### config.mk
export PLATFORM = asap7
export DESIGN_NAME = mux_select_scheduler_flat
export DESIGN_NICKNAME = d
export VERILOG_FILES = /design/src/rtl/mux_select_scheduler_if.sv /design/src/rtl/mux_select_scheduler.sv /design/src/flat_wrapper.sv
export SDC_FILE = /design/constraint.sdc
export NUM_CORES = 1
export LEC_CHECK = 0
export BUFFER_PORTS_ARGS = -buffer_cell BUFx4_ASAP7_75t_R
export CELL_PAD_IN_SITES_DETAIL_PLACEMENT = 1
export CELL_PAD_IN_SITES_GLOBAL_PLACEMENT = 1
export CORE_MARGIN = 1
export CORE_UTILIZATION = 37
export CORNER = WC
export CTS_CLUSTER_DIAMETER = 8
export DETAILED_ROUTE_END_ITERATION = 10
export PLACE_DENSITY = 0.79
export SLEW_MARGIN = 15
export SYNTH_ARGS = -nofsm -noshare
export SYNTH_HDL_FRONTEND = slang
export SYNTH_SLANG_ARGS = --single-unit
### constraint.sdc
# times in ps, capacitances in fF
create_clock -name clk -period 310 [get_ports clk]
set_clock_uncertainty 5 [all_clocks]
set_input_delay 0 -clock clk [delete_from_list [all_inputs] [get_ports clk]]
set_output_delay 0 -clock clk [all_outputs]
set_load 1 [all_outputs]
### src/rtl/mux_select_scheduler_if.sv
// Handshake and data bundle between the 4:1 byte mux, its scheduler and the downstream consumer.
interface mux_select_scheduler_if #(parameter int q = 7);
  logic [3:0] req;
  logic [1:0] select;
  logic [q:0] mux_out;
  logic [q:0] data_out;
  logic       valid;
  logic       ready;
  logic [3:0] ack;

  modport master (
    input  req, mux_out, ready,
    output select, data_out, valid, ack
  );

  modport slave (
    output req, mux_out, ready,
    input  select, data_out, valid, ack
  );
endinterface

### src/rtl/mux_select_scheduler.sv
// Arbitrates four request lines onto the mux select, waits one settle cycle, captures and hands off the byte.
// Build option: define SCHED_FIXED_PRIORITY_EN for fixed 0>1>2>3 priority instead of round-robin.
module mux_select_scheduler #(
  parameter int q = 7
) (
  input  logic                  clk,
  input  logic                  rst,
  mux_select_scheduler_if.master bus
);

  localparam logic [1:0] IDLE   = 2'b00;
  localparam logic [1:0] SETTLE = 2'b01;
  localparam logic [1:0] SEND   = 2'b10;

  logic [1:0] state;
  logic [1:0] last;
  logic [1:0] select_q;
  logic [1:0] winner;
  logic [q:0] data_q;
  logic       valid_q;
  logic [3:0] ack_q;

  assign bus.select   = select_q;
  assign bus.data_out = data_q;
  assign bus.valid    = valid_q;
  assign bus.ack      = ack_q;

  // Loops run from lowest to highest priority so the last hit is the winner.
  always_comb begin
    // NOTE: default assignment first so every path drives winner and no latch is inferred.
    winner = last;
`ifdef SCHED_FIXED_PRIORITY_EN
    for (int i = 3; i >= 0; i--) begin
      if (bus.req[i]) winner = 2'(i);
    end
`else
    for (int k = 4; k >= 1; k--) begin
      if (bus.req[last + 2'(k)]) winner = last + 2'(k);
    end
`endif
  end

  // select_q still holds the granted channel during SETTLE, so it doubles as the winner there.
  always_ff @(posedge clk or posedge rst) begin
    if (rst) begin
      state    <= IDLE;
      last     <= 2'b11;
      select_q <= 2'b00;
      data_q   <= '0;
      valid_q  <= 1'b0;
      ack_q    <= 4'b0000;
    end else begin
      // NOTE: non-blocking assignments so every register samples pre-edge values.
      case (state)
        IDLE: begin
          if (|bus.req) begin
            select_q <= winner;
            state    <= SETTLE;
          end
        end
        SETTLE: begin
          data_q  <= bus.mux_out;
          valid_q <= 1'b1;
          ack_q   <= 4'b0001 << select_q;
          last    <= select_q;
          state   <= SEND;
        end
        SEND: begin
          ack_q <= 4'b0000;
          if (bus.ready) begin
            valid_q <= 1'b0;
            state   <= IDLE;
          end
        end
        default: begin
          ack_q   <= 4'b0000;
          valid_q <= 1'b0;
          state   <= IDLE;
        end
      endcase
    end
  end

endmodule

### src/flat_wrapper.sv
// flat-port wrapper written by rule: the top's interface ports become plain ports
module mux_select_scheduler_flat 
#(
  parameter int q = 7
)
  (clk, rst, bus_req, bus_mux_out, bus_ready, bus_select, bus_data_out, bus_valid, bus_ack);
  mux_select_scheduler_if #(.q(q)) bus_i ();
  input  logic clk;
  input  logic rst;
  input wire logic [$bits(bus_i.req)-1:0] bus_req;
  input wire logic [$bits(bus_i.mux_out)-1:0] bus_mux_out;
  input wire logic [$bits(bus_i.ready)-1:0] bus_ready;
  output wire logic [$bits(bus_i.select)-1:0] bus_select;
  output wire logic [$bits(bus_i.data_out)-1:0] bus_data_out;
  output wire logic [$bits(bus_i.valid)-1:0] bus_valid;
  output wire logic [$bits(bus_i.ack)-1:0] bus_ack;
  assign bus_i.req = bus_req;
  assign bus_i.mux_out = bus_mux_out;
  assign bus_i.ready = bus_ready;
  assign bus_select = bus_i.select;
  assign bus_data_out = bus_i.data_out;
  assign bus_valid = bus_i.valid;
  assign bus_ack = bus_i.ack;
  mux_select_scheduler #(.q(q)) u_core (.clk(clk), .rst(rst), .bus(bus_i));
endmodule
== After elaboration in Yosys (flattened, before gate mapping) ==
Index checks and enable logic that the tools add are counted.
Word-level totals
  register bits: 19
  output and inout port bits: 15
  word-level logic and storage cells: 38
Cells by class
  add/sub/neg operators: 3
  order comparisons: 3
  equality and inequality tests: 4
  shifts and indexed selects: 1
  multiplexer cells: 15
  bitwise operators: 1
  reduce and logical (&&, ||, !) cells: 5
Operators by type and width (number)
  2-bit 2-to-1 mux: 5
  2-bit by 3-bit < comparator with 1-bit output, second input constant: 3
  4-bit one-hot mux with 2 select lines: 1
  1-bit binary-select mux with 2-bit select: 3
  2-bit one-hot mux with 3 select lines: 1
  2-bit AND reduction: 3
  2-bit adder, second input constant: 2
  1-bit 2-to-1 mux: 4
  4-bit OR reduction: 1
  1-bit by 2-bit left shift with 4-bit output, first input constant: 1
  1-bit one-hot mux with 3 select lines: 1
  2-bit by 1-bit adder with 2-bit output, second input constant: 1
  2-bit by 1-bit equality test with 1-bit output, second input constant: 1
  2-bit equality test, second input constant: 1
  2-bit zero test: 1
  2-bit by 1-bit inequality test with 1-bit output, second input constant: 1
  2-bit inequality test, second input constant: 1
  1-bit NOT: 1

== Logic depth before layout (Yosys ltp) ==
Gate-level depths: netlist of run 1.
  word-level depth: 6
  mapped depth: 6
  depth with buffers taken out: 5

== Least setup slack after synthesis of run 1 ==
Ideal clock, no wire load.
  path type: reg-to-reg
  start: register u_core.last[0]
  end: register u_core.select_q[0] (netlist: u_core.bus.select[0])
  library setup time: 34.5 ps
  arrival: 307.6 ps
  data required time: 270.5 ps
  path slack: -37.1 ps
  stages on the path, launching flop included: 6
  path buffers: 0
  period minus slack after synthesis: 347.1 ps
  path through: DFFASRHQNx1 > INVx1 > OR4x1 > AND4x1 > AO21x1 > AO31x2
Between the ends
  cells in the longest elaborated chain, start to end: 6
RTL lines
  start, declared: line mux_select_scheduler.sv:16  | logic [1:0] last;
  start signal, assigned: line mux_select_scheduler.sv:65  | last <= select_q;
  2-bit adder: line mux_select_scheduler.sv:38  | if (bus.req[last + 2'(k)]) winner = last + 2'(k);
  1-bit binary-select mux with 2-bit select: line mux_select_scheduler.sv:38
  1-bit 2-to-1 mux (not written as such): line mux_select_scheduler.sv:38
  2-bit 2-to-1 mux (2 in a row): line mux_select_scheduler.sv:38
  2-bit 2-to-1 mux *: line mux_select_scheduler.sv:38
  end signal, assigned: line mux_select_scheduler.sv:57  | select_q <= winner;
  end, declared: line mux_select_scheduler.sv:17  | logic [1:0] select_q;
Mark *: on every way between the ends. The rest lies on a longest branch, timed or not. The select of a mux whose other input is x is not followed.
A chain may end at the register's enable or synchronous reset.

== Final worst setup path of run 1 ==
Same ends and word-level chain as after synthesis.

==> results.ini, run 1 <==
[detailed_routing]
routedLengthm2_um = 112
first_iter_violations = 9
route.m3.wl_um = 181
drt-wirelength-per-cell_um = 1.446
wirelength_um = 337
drc_errors = 0
vias_per_cell = 5.258
ant_nets = 0
m4WireLength_um = 21
vias = 1225
firstDrtPassIters = 2

[critical_path]
crit_required_ps = 350
reg2reg_from = u_core.last[0]
path_class = reg -> reg
startpoint = u_core.last[0]
r2r-end = u_core.bus.select[0]
cp-end-kind = flop
critPathSlowestCell = DFFASRHQNx1
start_kind = flop
cp_cell_sequence = BUFx3, OR4x1, AND4x1, NAND3x1, AO31x2
worstPathMaxFanout = 5
critPathMaxStageDelay_ps = 109
rr_worst_depth = 5
worstPathArrival_ps = 364
r2r_setup_slack_ps = -14

[power]
p_leak_nw = 221.2
p_per_area_mw_per_mm2 = 15800
irDropWorstVdd_mv = 4.618
total_power_mw = 0.3495

[layout]
fin_nets = 205
area_growth_pct = 53.23
multiInputGateArea_sq_um = 5.745
layout-drive-gt1-share_pct = 49.21
fillCellCount = 305
num_antenna_cells = 0
fin_area_sq_um = 22.12
regArea_sq_um = 7.203

[place]
gp_congestion = 0.4826
placed_area_sq_um = 19.81
io_buffers = 29
hpwl_um = 247.6

[status]
violations = negative setup slack
outcome = complete, but fails checks

[run]
max_cap_violations = 0

[worst_hold_path]
hp-class = in -> async

[synthesis]
ys_ff_latch = 19
syn_inst = 107
synthesis.area_sq_um = 14.43
ys_seq_area_share_pct = 49.90
ys_types = 22
yosys_warnings = 1
syn_avg_cell_area_sq_um = 0.1349

[sta]
drv_slew = 0
setup_viol = 2
rsz0062_at_grt = true
timing.final.crit_share_pct = 104.5
min_period_ps = 324.1
setup_slack_ps = -14.05
worst_pin_slew_ps = 145.4
fmax_mhz = 3086
finalHoldViolCount = 0
maxSlewHeadroom_pct = 54.56

[die]
start_util_pct = 39.13
std_cell_rows = 22
fp.dieW_um = 8.245
core-area_sq_um = 36.89
die_area_sq_um = 67.98
die-height_um = 8.245
num_io_pins = 30

[clock_network]
h-tree-depth = 1
cts_buffers = 3
cts_sinks = 19
root_buffer = BUFx2
cts_tree = done
cts_max_path_buffers = 2
insertion_delay_ps = 66
cts.clk_slew.worst_paths_ps = 50

[global_routing]
grt_start_max_net_pins = 13
grt_pass1_wl_um = 568
grt_use_total_pct = 6.661
grt-ovfl-total = 0
grt_pass1_vias = 1293

==> through the flow <==
step                util [%]  cells  hold WS (ps)  TNS (ps)  setup WS, ps
floorplan                  -    125         5.994    -21.42        -21.42
finish                 59.96    233         15.20    -19.47        -14.05
global placement       53.72    203         40.35    -10.12        -10.12
CTS                    59.41    231         3.546    -14.60        -14.60
global route           59.96    233         12.67    -29.08        -19.04
detailed placement     53.72    203         40.73    -15.96        -15.96
==> kinds of logic after synthesis <==
kind of cell	after synthesis	synth area share (%)
AO/OA/AOI/OAI	32	22.42
buffers and inverters	29	10.40
flip-flops	19	49.90
other	1	0.3030
AND/OR/NAND/NOR	26	16.97
==> layout make-up <==
class	instances	area share (%)
clock buffer	4	1.318
timing repair buffer	65	25.71
inverter	24	4.878
multi-input combinational	58	25.97
sequential	19	32.56
tap	44	5.801
tie	19	3.757
==> worst max path at each step <==
stage	endpoint	cells past startpoint	slack, ps
CTS	u_core.bus.select[0]	5	-15
floorplan	u_core.bus.select[0]	5	-21
detailed placement	u_core.bus.select[0]	5	-16
finish	u_core.bus.select[0]	5	-14
global placement	u_core.bus.select[0]	5	-10
global route	u_core.bus.select[0]	5	-19
==> worst max-delay path, delay by kind of cell, from the launching register on <==
kind            cells  cell delay (ps)
compound gates      1               33
buf+inv             1               44
flops               1              109
simple gates        3              112
==> flip-flops by register name, summed over array words and instances, names as in the netlist <==
| signal | flops |
|---|---|
| u_core.bus.select | 2 |
| u_core.bus.data_out | 8 |
| u_core.state | 2 |
| u_core.bus.ack | 4 |
| u_core.bus.valid | 1 |
| u_core.last | 2 |
==> cells in the mapped netlist, drive strengths merged <==
master     instances  area [sq um]
NOR2               3        0.3208
OA21              13         1.327
AO22               1        0.1312
TIEHI              1       0.04374
AND2               4        0.3499
INV               24         1.050
DFFASRHQN         19         7.203
AND4               1        0.1021
NAND3              1        0.1604
AO21              15         1.312
OR3                7        0.6124
AND3               4        0.3499
BUF                5        0.4520
OR4                2        0.2041
OA211              1        0.1166
OAI21              1        0.1166
OR2                1       0.08748
AO31               1        0.2333
NAND2              3        0.2624
==> cells in the final DEF, fill, tap and decap left out, types with 4 or more instances in the layout <==
cell and n:
DFFASRHQNx1 19, BUFx4 29, OR3x1 7, INVx1 22, BUFx2 37, AO21x1 15, OA21x2 13, AND2x2 4
AND3x1 4, TIEHIx1 19
==> layer usage <==
| layer | track usage, % | up-vias | share of wire, % |
|---|---|---|---|
| M4 | 2.457 | 21 | 6.2 |
| M1 | - | 488 | - |
| M7 | 0 | - | 0 |
| M6 | 0 | 0 | 0 |
| M2 | 11.95 | 659 | 33 |
| M3 | 15.16 | 57 | 54 |
| M5 | 2.706 | 0 | 6.2 |
==> what timing repair did <==
action	CTS	global route
hold buffers	20	1
endpoints found under the setup margin	8	11
endpoints found under the hold margin	19	1
pin swaps	2	0
gates resized for setup	1	2
setup buffers	4	1
==> power by group <==
| part | internal (mW) | switching [mW] | total [mW] |
|---|---|---|---|
| clock | 0.0102 | 0.0166 | 0.0269 |
| sequential | 0.0979 | 0.0177 | 0.116 |
| combinational | 0.120 | 0.0866 | 0.207 |
(Power assumes the default switching activity.)
==> run 2, diff against run 1 <==
--- a/config.mk
+++ b/config.mk
@@ -11,9 +11,11 @@
 export CORE_MARGIN = 1
 export CORE_UTILIZATION = 37
 export CORNER = WC
+export CTS_BUF_LIST = BUFx16f_ASAP7_75t_R
 export CTS_CLUSTER_DIAMETER = 8
 export DETAILED_ROUTE_END_ITERATION = 10
 export PLACE_DENSITY = 0.79
+export SKIP_LAST_GASP = 1
 export SLEW_MARGIN = 15
 export SYNTH_ARGS = -nofsm -noshare
 export SYNTH_HDL_FRONTEND = slang
==> results.ini, run 2 (synthesis results as in run 1) <==
[sta]
rsz0062_at_grt = true  ; unchanged
fmax_mhz = 3109  ; was 3086 MHz
min_period_ps = 321.6  ; was 324.1 ps
setup_tns_ps = -15.63  ; was -19.47 ps
setup_slack_ps = -11.61  ; was -14.05 ps
timing.final.crit_share_pct = 103.7  ; was 104.5%
drv_slew = 0  ; unchanged
setup_viol = 2  ; unchanged
finalHoldViolCount = 0  ; unchanged
maxSlewHeadroom_pct = 54.00  ; was 54.56%
worst_pin_slew_ps = 147.2  ; was 145.4 ps

[clock_network]
cts_tree = done  ; unchanged
h-tree-depth = 1  ; unchanged
cts_max_path_buffers = 2  ; unchanged
insertion_delay_ps = 49  ; was 66 ps
root_buffer = BUFx16f  ; was BUFx2
cts.clk_slew.worst_paths_ps = 14  ; was 50 ps
cts_buffers = 3  ; unchanged
cts_sinks = 19  ; unchanged

[detailed_routing]
route.m3.wl_um = 165  ; was 181 um
vias_per_cell = 5.273  ; was 5.258
wirelength_um = 317  ; was 337 um
ant_nets = 0  ; unchanged
routedLengthm2_um = 108  ; was 112 um
first_iter_violations = 24  ; was 9
m4WireLength_um = 25  ; was 21 um
firstDrtPassIters = 2  ; unchanged
drt-wirelength-per-cell_um = 1.441  ; was 1.446 um
drc_errors = 0  ; unchanged
vias = 1160  ; was 1,225

[worst_hold_path]
hp-class = in -> reg  ; was in -> async

[layout]
layout-drive-gt1-share_pct = 44.89  ; was 49.21%
finalNonFillerCells = 220  ; was 233
final_cell_mix = BUFx4, INVx1, BUFx2  ; was BUFx2, BUFx4, INVx1
area_growth_pct = 51.42  ; was 53.23%
fin_nets = 192  ; was 205
final_common_cell = BUFx4  ; was BUFx2
num_antenna_cells = 0  ; unchanged
largest_register_ffs = 8  ; unchanged
fillCellCount = 293  ; was 305

[power]
p_per_area_mw_per_mm2 = 17840  ; was 15,800 mW/mm^2
pwr-share-comb_pct = 51.3  ; was 59.2%
p_leak_nw = 225.7  ; was 221.2 nW
clkPwrFrac_pct = 18.9  ; was 7.7%
switching_share_pct = 31.38  ; was 34.59%
irDropWorstVdd_mv = 6.270  ; was 4.618 mV
internal_power_mw = 0.2673  ; was 0.2284 mW
p_switching_mw = 0.1223  ; was 0.1209 mW
seqPwrFrac_pct = 29.9  ; was 33.1%

[critical_path]
critPathSlowestCell = DFFASRHQNx1  ; unchanged
worstPathArrival_ps = 336  ; was 364 ps
worstPathMaxFanout = 5  ; unchanged
critPathTopFamily = simple AND/OR/NAND/NOR gates  ; unchanged
cp_cell_sequence = BUFx3, OR4x1, AND4x1, NAND3x1, AO31x2  ; unchanged
critPathMaxStageDelay_ps = 98  ; was 109 ps
crit_required_ps = 324  ; was 350 ps
worst-path-buf-inv = 1  ; unchanged
start_kind = flop  ; unchanged
path_class = reg -> reg  ; unchanged
cp-end-kind = flop  ; unchanged

[die]
std_cell_rows = 22  ; unchanged
start_util_pct = 39.13  ; unchanged
die_area_sq_um = 67.98  ; unchanged
core-area_sq_um = 36.89  ; unchanged
num_io_pins = 30  ; unchanged
die-height_um = 8.245  ; unchanged
fp.dieW_um = 8.245  ; unchanged

[place]
place_ws_ps = -15.96  ; unchanged
io_buffers = 29  ; unchanged
dp_cells = 203  ; unchanged
hpwl_um = 247.6  ; unchanged
gp_congestion = 0.4826  ; unchanged

[global_routing]
grt_pass1_wl_um = 531  ; was 568 um
grt_use_total_pct = 6.165  ; was 6.661%
grt_pass1_vias = 1207  ; was 1,293
grt_start_max_net_pins = 13  ; unchanged
grt-ovfl-total = 0  ; unchanged

[status]
violations = negative setup slack  ; unchanged
outcome = complete, but fails checks  ; unchanged

[run]
max_cap_violations = 0  ; unchanged

[run 2: cell types whose count changed in the layout (fill, tap and decap cells not counted), sizes merged]
cell | previous run | this run
BUF | 69 | 55
INV | 24 | 25
[run 2: power by group through the flow]
stage	registers [mW]	logic, mW	clock network (mW)
detailed placement	0.117	0.193	0
CTS	0.117	0.196	0.0742
floorplan	0.115	0.134	0
finish	0.117	0.200	0.0735
global placement	0.116	0.190	0
global route	0.119	0.211	0.0762
[run 2: path summary, 6_finish.rpt]
check | from | end | slack (ps) | cells after the start
worst min-delay path | bus_ready | u_core.state[1] | 9 | 4
worst max-delay path | u_core.last[0] | u_core.bus.select[0] | -12 | 5
max in group asynchronous | rst | u_core.bus.data_out[2] | 176 | 4
worst max register to register | u_core.last[0] | u_core.bus.select[0] | -12 | 5
min in group asynchronous | rst | u_core.bus.ack[3] | 21 | 3
worst min register to register | u_core.bus.valid | u_core.bus.valid | 103 | 2
[run 2: worst reg2reg max path, stage delays in order (launching register included)]
cell	delay [ps]
DFFASRHQNx1	98
BUFx3	44
OR4x1	56
AND4x1	33
NAND3x1	23
AO31x2	33
[run 2: routing by layer]
metal | GRT usage, % | up-vias | part of all wire, %
M1 | - | 462 | -
M2 | 11.58 | 615 | 34
M3 | 13.93 | 64 | 52
M4 | 1.904 | 19 | 7.9
M5 | 2.448 | 0 | 5.7
M6 | 0 | 0 | 0
M7 | 0 | - | 0
[run 2: cell type report]
cell class                      instances  area [sq um]  share of cell area, %
Clock buffer                            3        0.9623                  4.403
Clock inverter                          1       0.04374                 0.2001
Inverter                               24         1.079                  4.937
Multi-Input combinational cell         58         5.745                  26.28
Sequential cell                        19         7.203                  32.96
Tap cell                               44         1.283                  5.871
Tie cell                               19        0.8311                  3.803
Timing Repair Buffer                   52         4.709                  21.55
[run 2: stage by stage]
stage	instance area, sq um	total power, mW	util [%]	hold WS (ps)
global route	21.86	0.4055	59.25	9.026
CTS	21.61	0.3877	58.58	10.56
global placement	19.81	0.3063	53.72	40.35
finish	21.86	0.3898	59.25	9.068
floorplan	15.25	0.2487	-	5.994
detailed placement	19.81	0.3098	53.72	40.73
[run 2: repair_timing]
action                                  4_1_cts  5_1_grt
setup buffers                                 0        3
hold buffers                                 10        0
pin swaps                                     2        0
endpoints found under the hold margin        16        0
endpoints found under the setup margin       11       11
gates resized for setup                       1        1
==> run 3, diff against run 2 <==
--- a/config.mk
+++ b/config.mk
@@ -5,6 +5,7 @@
 export SDC_FILE = /design/constraint.sdc
 export NUM_CORES = 1
 export LEC_CHECK = 0
+export ABC_AREA = 1
 export BUFFER_PORTS_ARGS = -buffer_cell BUFx4_ASAP7_75t_R
 export CELL_PAD_IN_SITES_DETAIL_PLACEMENT = 1
 export CELL_PAD_IN_SITES_GLOBAL_PLACEMENT = 1
@@ -14,7 +15,8 @@
 export CTS_BUF_LIST = BUFx16f_ASAP7_75t_R
 export CTS_CLUSTER_DIAMETER = 8
 export DETAILED_ROUTE_END_ITERATION = 10
-export PLACE_DENSITY = 0.79
+export PLACE_DENSITY = 0.78
+export RECOVER_POWER = 100
 export SKIP_LAST_GASP = 1
 export SLEW_MARGIN = 15
 export SYNTH_ARGS = -nofsm -noshare
==> results.ini, run 3 <==
[critical_path]
worstPathMaxFanout = 7  ; was 5
critPathMaxStageDelay_ps = 90  ; was 98 ps
r2r_setup_slack_ps = -49  ; was -12 ps
worstPathArrival_ps = 371  ; was 336 ps
critPathSlowestCell = DFFASRHQNx1  ; unchanged
path_class = reg -> reg  ; unchanged
worst-path-buf-inv = 2  ; was 1
rr_worst_depth = 8  ; was 5
critPathTopFamily = flip-flops  ; was simple AND/OR/NAND/NOR gates
reg2reg_from = u_core.last[0]  ; unchanged
cp_cell_sequence = BUFx6f, XOR2x1, INVx3, NOR2x2, NOR2x2, OAI21x1, AND2x2, OAI21x1  ; was BUFx3, OR4x1, AND4x1, NAND3x1, AO31x2
start_kind = flop  ; unchanged
crit_required_ps = 322  ; was 324 ps
cp-end-kind = flop  ; unchanged
r2r-end = u_core.bus.select[0]  ; unchanged

[die]
fp.dieW_um = 8.435  ; was 8.245 um
num_io_pins = 30  ; unchanged
die_area_sq_um = 71.15  ; was 67.98 sq um
die-height_um = 8.435  ; was 8.245 um
start_util_pct = 38.73  ; was 39.13%
std_cell_rows = 23  ; was 22
core-area_sq_um = 39.57  ; was 36.89 sq um

[worst_hold_path]
hp-class = in -> async  ; was in -> reg

[place]
io_buffers = 29  ; unchanged
gp_congestion = 0.4604  ; was 0.4826
hpwl_um = 246.2  ; was 247.6 um
dp_cells = 214  ; was 203

[synthesis]
syn_inst = 118  ; was 107
synth_most_common_cell = INVx1  ; unchanged
ys_top_cells_by_area = DFFASRHQNx1, NOR2x1, AO21x1, INVx1, NAND2x1  ; was DFFASRHQNx1, OA21x2, AO21x1, INVx1, OR3x1
synthesis.area_sq_um = 15.32  ; was 14.43 sq um
ys.flop_type = DFFASRHQNx1  ; unchanged
yosys_warnings = 1  ; unchanged
synth_area_leader_cell = DFFASRHQNx1  ; unchanged
synth.cells.most_frequent = INVx1, DFFASRHQNx1, NOR2x1, AO21x1, NAND2x1  ; was INVx1, DFFASRHQNx1, AO21x1, OA21x2, OR3x1
ys_types = 21  ; was 22
syn_avg_cell_area_sq_um = 0.1299  ; was 0.1349 sq um
ys_seq_area_share_pct = 47.00  ; was 49.90%
ys_ff_latch = 19  ; unchanged
async_flop_share_pct = 100.0  ; unchanged
synth_top_area_share_pct = 47.00  ; was 49.90%

[power]
total_power_mw = 0.4275  ; was 0.3898 mW
clkPwrFrac_pct = 17.5  ; was 18.9%
pwr-share-comb_pct = 55.6  ; was 51.3%
irDropWorstVdd_mv = 5.988  ; was 6.270 mV
switching_share_pct = 36.25  ; was 31.38%
seqPwrFrac_pct = 26.9  ; was 29.9%
p_leak_nw = 221.5  ; was 225.7 nW
p_switching_mw = 0.1550  ; was 0.1223 mW
internal_power_mw = 0.2723  ; was 0.2673 mW
p_per_area_mw_per_mm2 = 19180  ; was 17,840 mW/mm^2

[layout]
final_common_cell = BUFx4  ; unchanged
final_util_pct = 56.34  ; was 59.25%
layout-drive-gt1-share_pct = 35.16  ; was 44.89%
area_growth_pct = 45.48  ; was 51.42%
final_cell_mix = BUFx4, INVx1, NOR2x1, DFFASRHQNx1, TIEHIx1  ; was BUFx4, INVx1, BUFx2
largest_register_ffs = 8  ; unchanged
finalNonFillerCells = 228  ; was 220
fin_nets = 198  ; was 192
num_antenna_cells = 0  ; unchanged
fillCellCount = 309  ; was 293

[status]
outcome = complete, but fails checks  ; unchanged
violations = negative setup slack  ; unchanged

[clock_network]
cts_buffers = 3  ; unchanged
insertion_delay_ps = 50  ; was 49 ps
root_buffer = BUFx16f  ; unchanged
cts_tree = done  ; unchanged
h-tree-depth = 1  ; unchanged
cts_sinks = 19  ; unchanged
cts.clk_slew.worst_paths_ps = 14  ; about the same
cts_max_path_buffers = 2  ; unchanged

[global_routing]
grt-ovfl-total = 0  ; unchanged
grt_start_max_net_pins = 14  ; was 13
grt_pass1_vias = 1211  ; was 1,207
grt_pass1_wl_um = 525  ; was 531 um
grt_use_total_pct = 5.971  ; was 6.165%

[detailed_routing]
drc_errors = 0  ; unchanged
vias_per_cell = 4.961  ; was 5.273
ant_nets = 0  ; unchanged
drt-wirelength-per-cell_um = 1.346  ; was 1.441 um
first_iter_violations = 7  ; was 24
wirelength_um = 307  ; was 317 um
vias = 1131  ; was 1,160
firstDrtPassIters = 2  ; unchanged

[sta]
worst_pin_slew_ps = 168.5  ; was 147.2 ps
fmax_mhz = 2785  ; was 3109 MHz
setup_tns_ps = -91.23  ; was -15.63 ps
min_period_ps = 359.0  ; was 321.6 ps
setup_slack_ps = -49.04  ; was -11.61 ps
maxSlewHeadroom_pct = 47.34  ; was 54.00%
timing.final.crit_share_pct = 115.8  ; was 103.7%
finalHoldViolCount = 0  ; unchanged
drv_slew = 0  ; unchanged
rsz0062_at_grt = true  ; unchanged
setup_viol = 2  ; unchanged

[run]
max_cap_violations = 0  ; unchanged

[run 3: cell type report]
type | count | area [sq um] | share of cell area, %
tie cells | 19 | 0.8311 | 3.728
clock inverters | 1 | 0.05832 | 0.2616
multi-input cells | 63 | 6.094 | 27.34
clock buffers | 3 | 0.9623 | 4.317
inverters | 28 | 1.283 | 5.755
well taps | 46 | 1.341 | 6.017
repair buffers | 49 | 4.520 | 20.27
flip-flops and latches | 19 | 7.203 | 32.31
[run 3: per-layer routing]
metal	routed length [um]	GRT usage, %
M2	104	11.15
M3	155	13.02
M4	23	1.801
M5	24	3.214
M6	0	0
M7	0	0
[run 3: power by group through the flow]
stage	combinational (mW)	clock (mW)	sequential (mW)
2_1_floorplan	0.173	0	0.114
3_3_place_gp	0.231	0	0.115
3_5_place_dp	0.236	0	0.116
4_1_cts	0.242	0.0759	0.115
5_1_grt	0.250	0.0775	0.117
6_report	0.238	0.0748	0.115
[run 3: worst max-delay path by stage]
stage | startpoint | endpoint | slack (ps) | depth (start not counted)
2_1_floorplan | u_core.last[0] | u_core.bus.select[0] | -48 | 8
3_3_place_gp | u_core.last[0] | u_core.bus.select[0] | -42 | 8
3_5_place_dp | u_core.last[0] | u_core.bus.select[0] | -51 | 8
4_1_cts | u_core.last[0] | u_core.bus.select[0] | -49 | 8
5_1_grt | u_core.last[0] | u_core.bus.select[0] | -60 | 8
6_report | u_core.last[0] | u_core.bus.select[0] | -49 | 8
[run 3: repair_timing]
action	in CTS	in global routing
setup buffers	2	0
gates resized for setup	0	1
hold buffers	8	0
pin swaps	0	4
setup endpoints to repair	2	4
endpoints found under the hold margin	8	0
[run 3: metrics by stage]
stage / worst slack [ps] / hold WS [ps] / area, sq um
floorplan: -47.84 / 5.601 / 16.08
global placement: -42.15 / 43.67 / 20.62
detailed placement: -51.17 / 43.70 / 20.62
CTS: -48.94 / 1.609 / 22.37
global route: -60.04 / 7.730 / 22.29
finish: -49.04 / 0.4147 / 22.29
[run 3: cells by family after synthesis]
group / count (synthesis) / synth area share (%)
simple gates: 37 / 22.36
buf+inv: 35 / 12.94
compound gates: 25 / 16.27
flops: 19 / 47.00
xor+xnor: 1 / 1.142
other cells: 1 / 0.2854
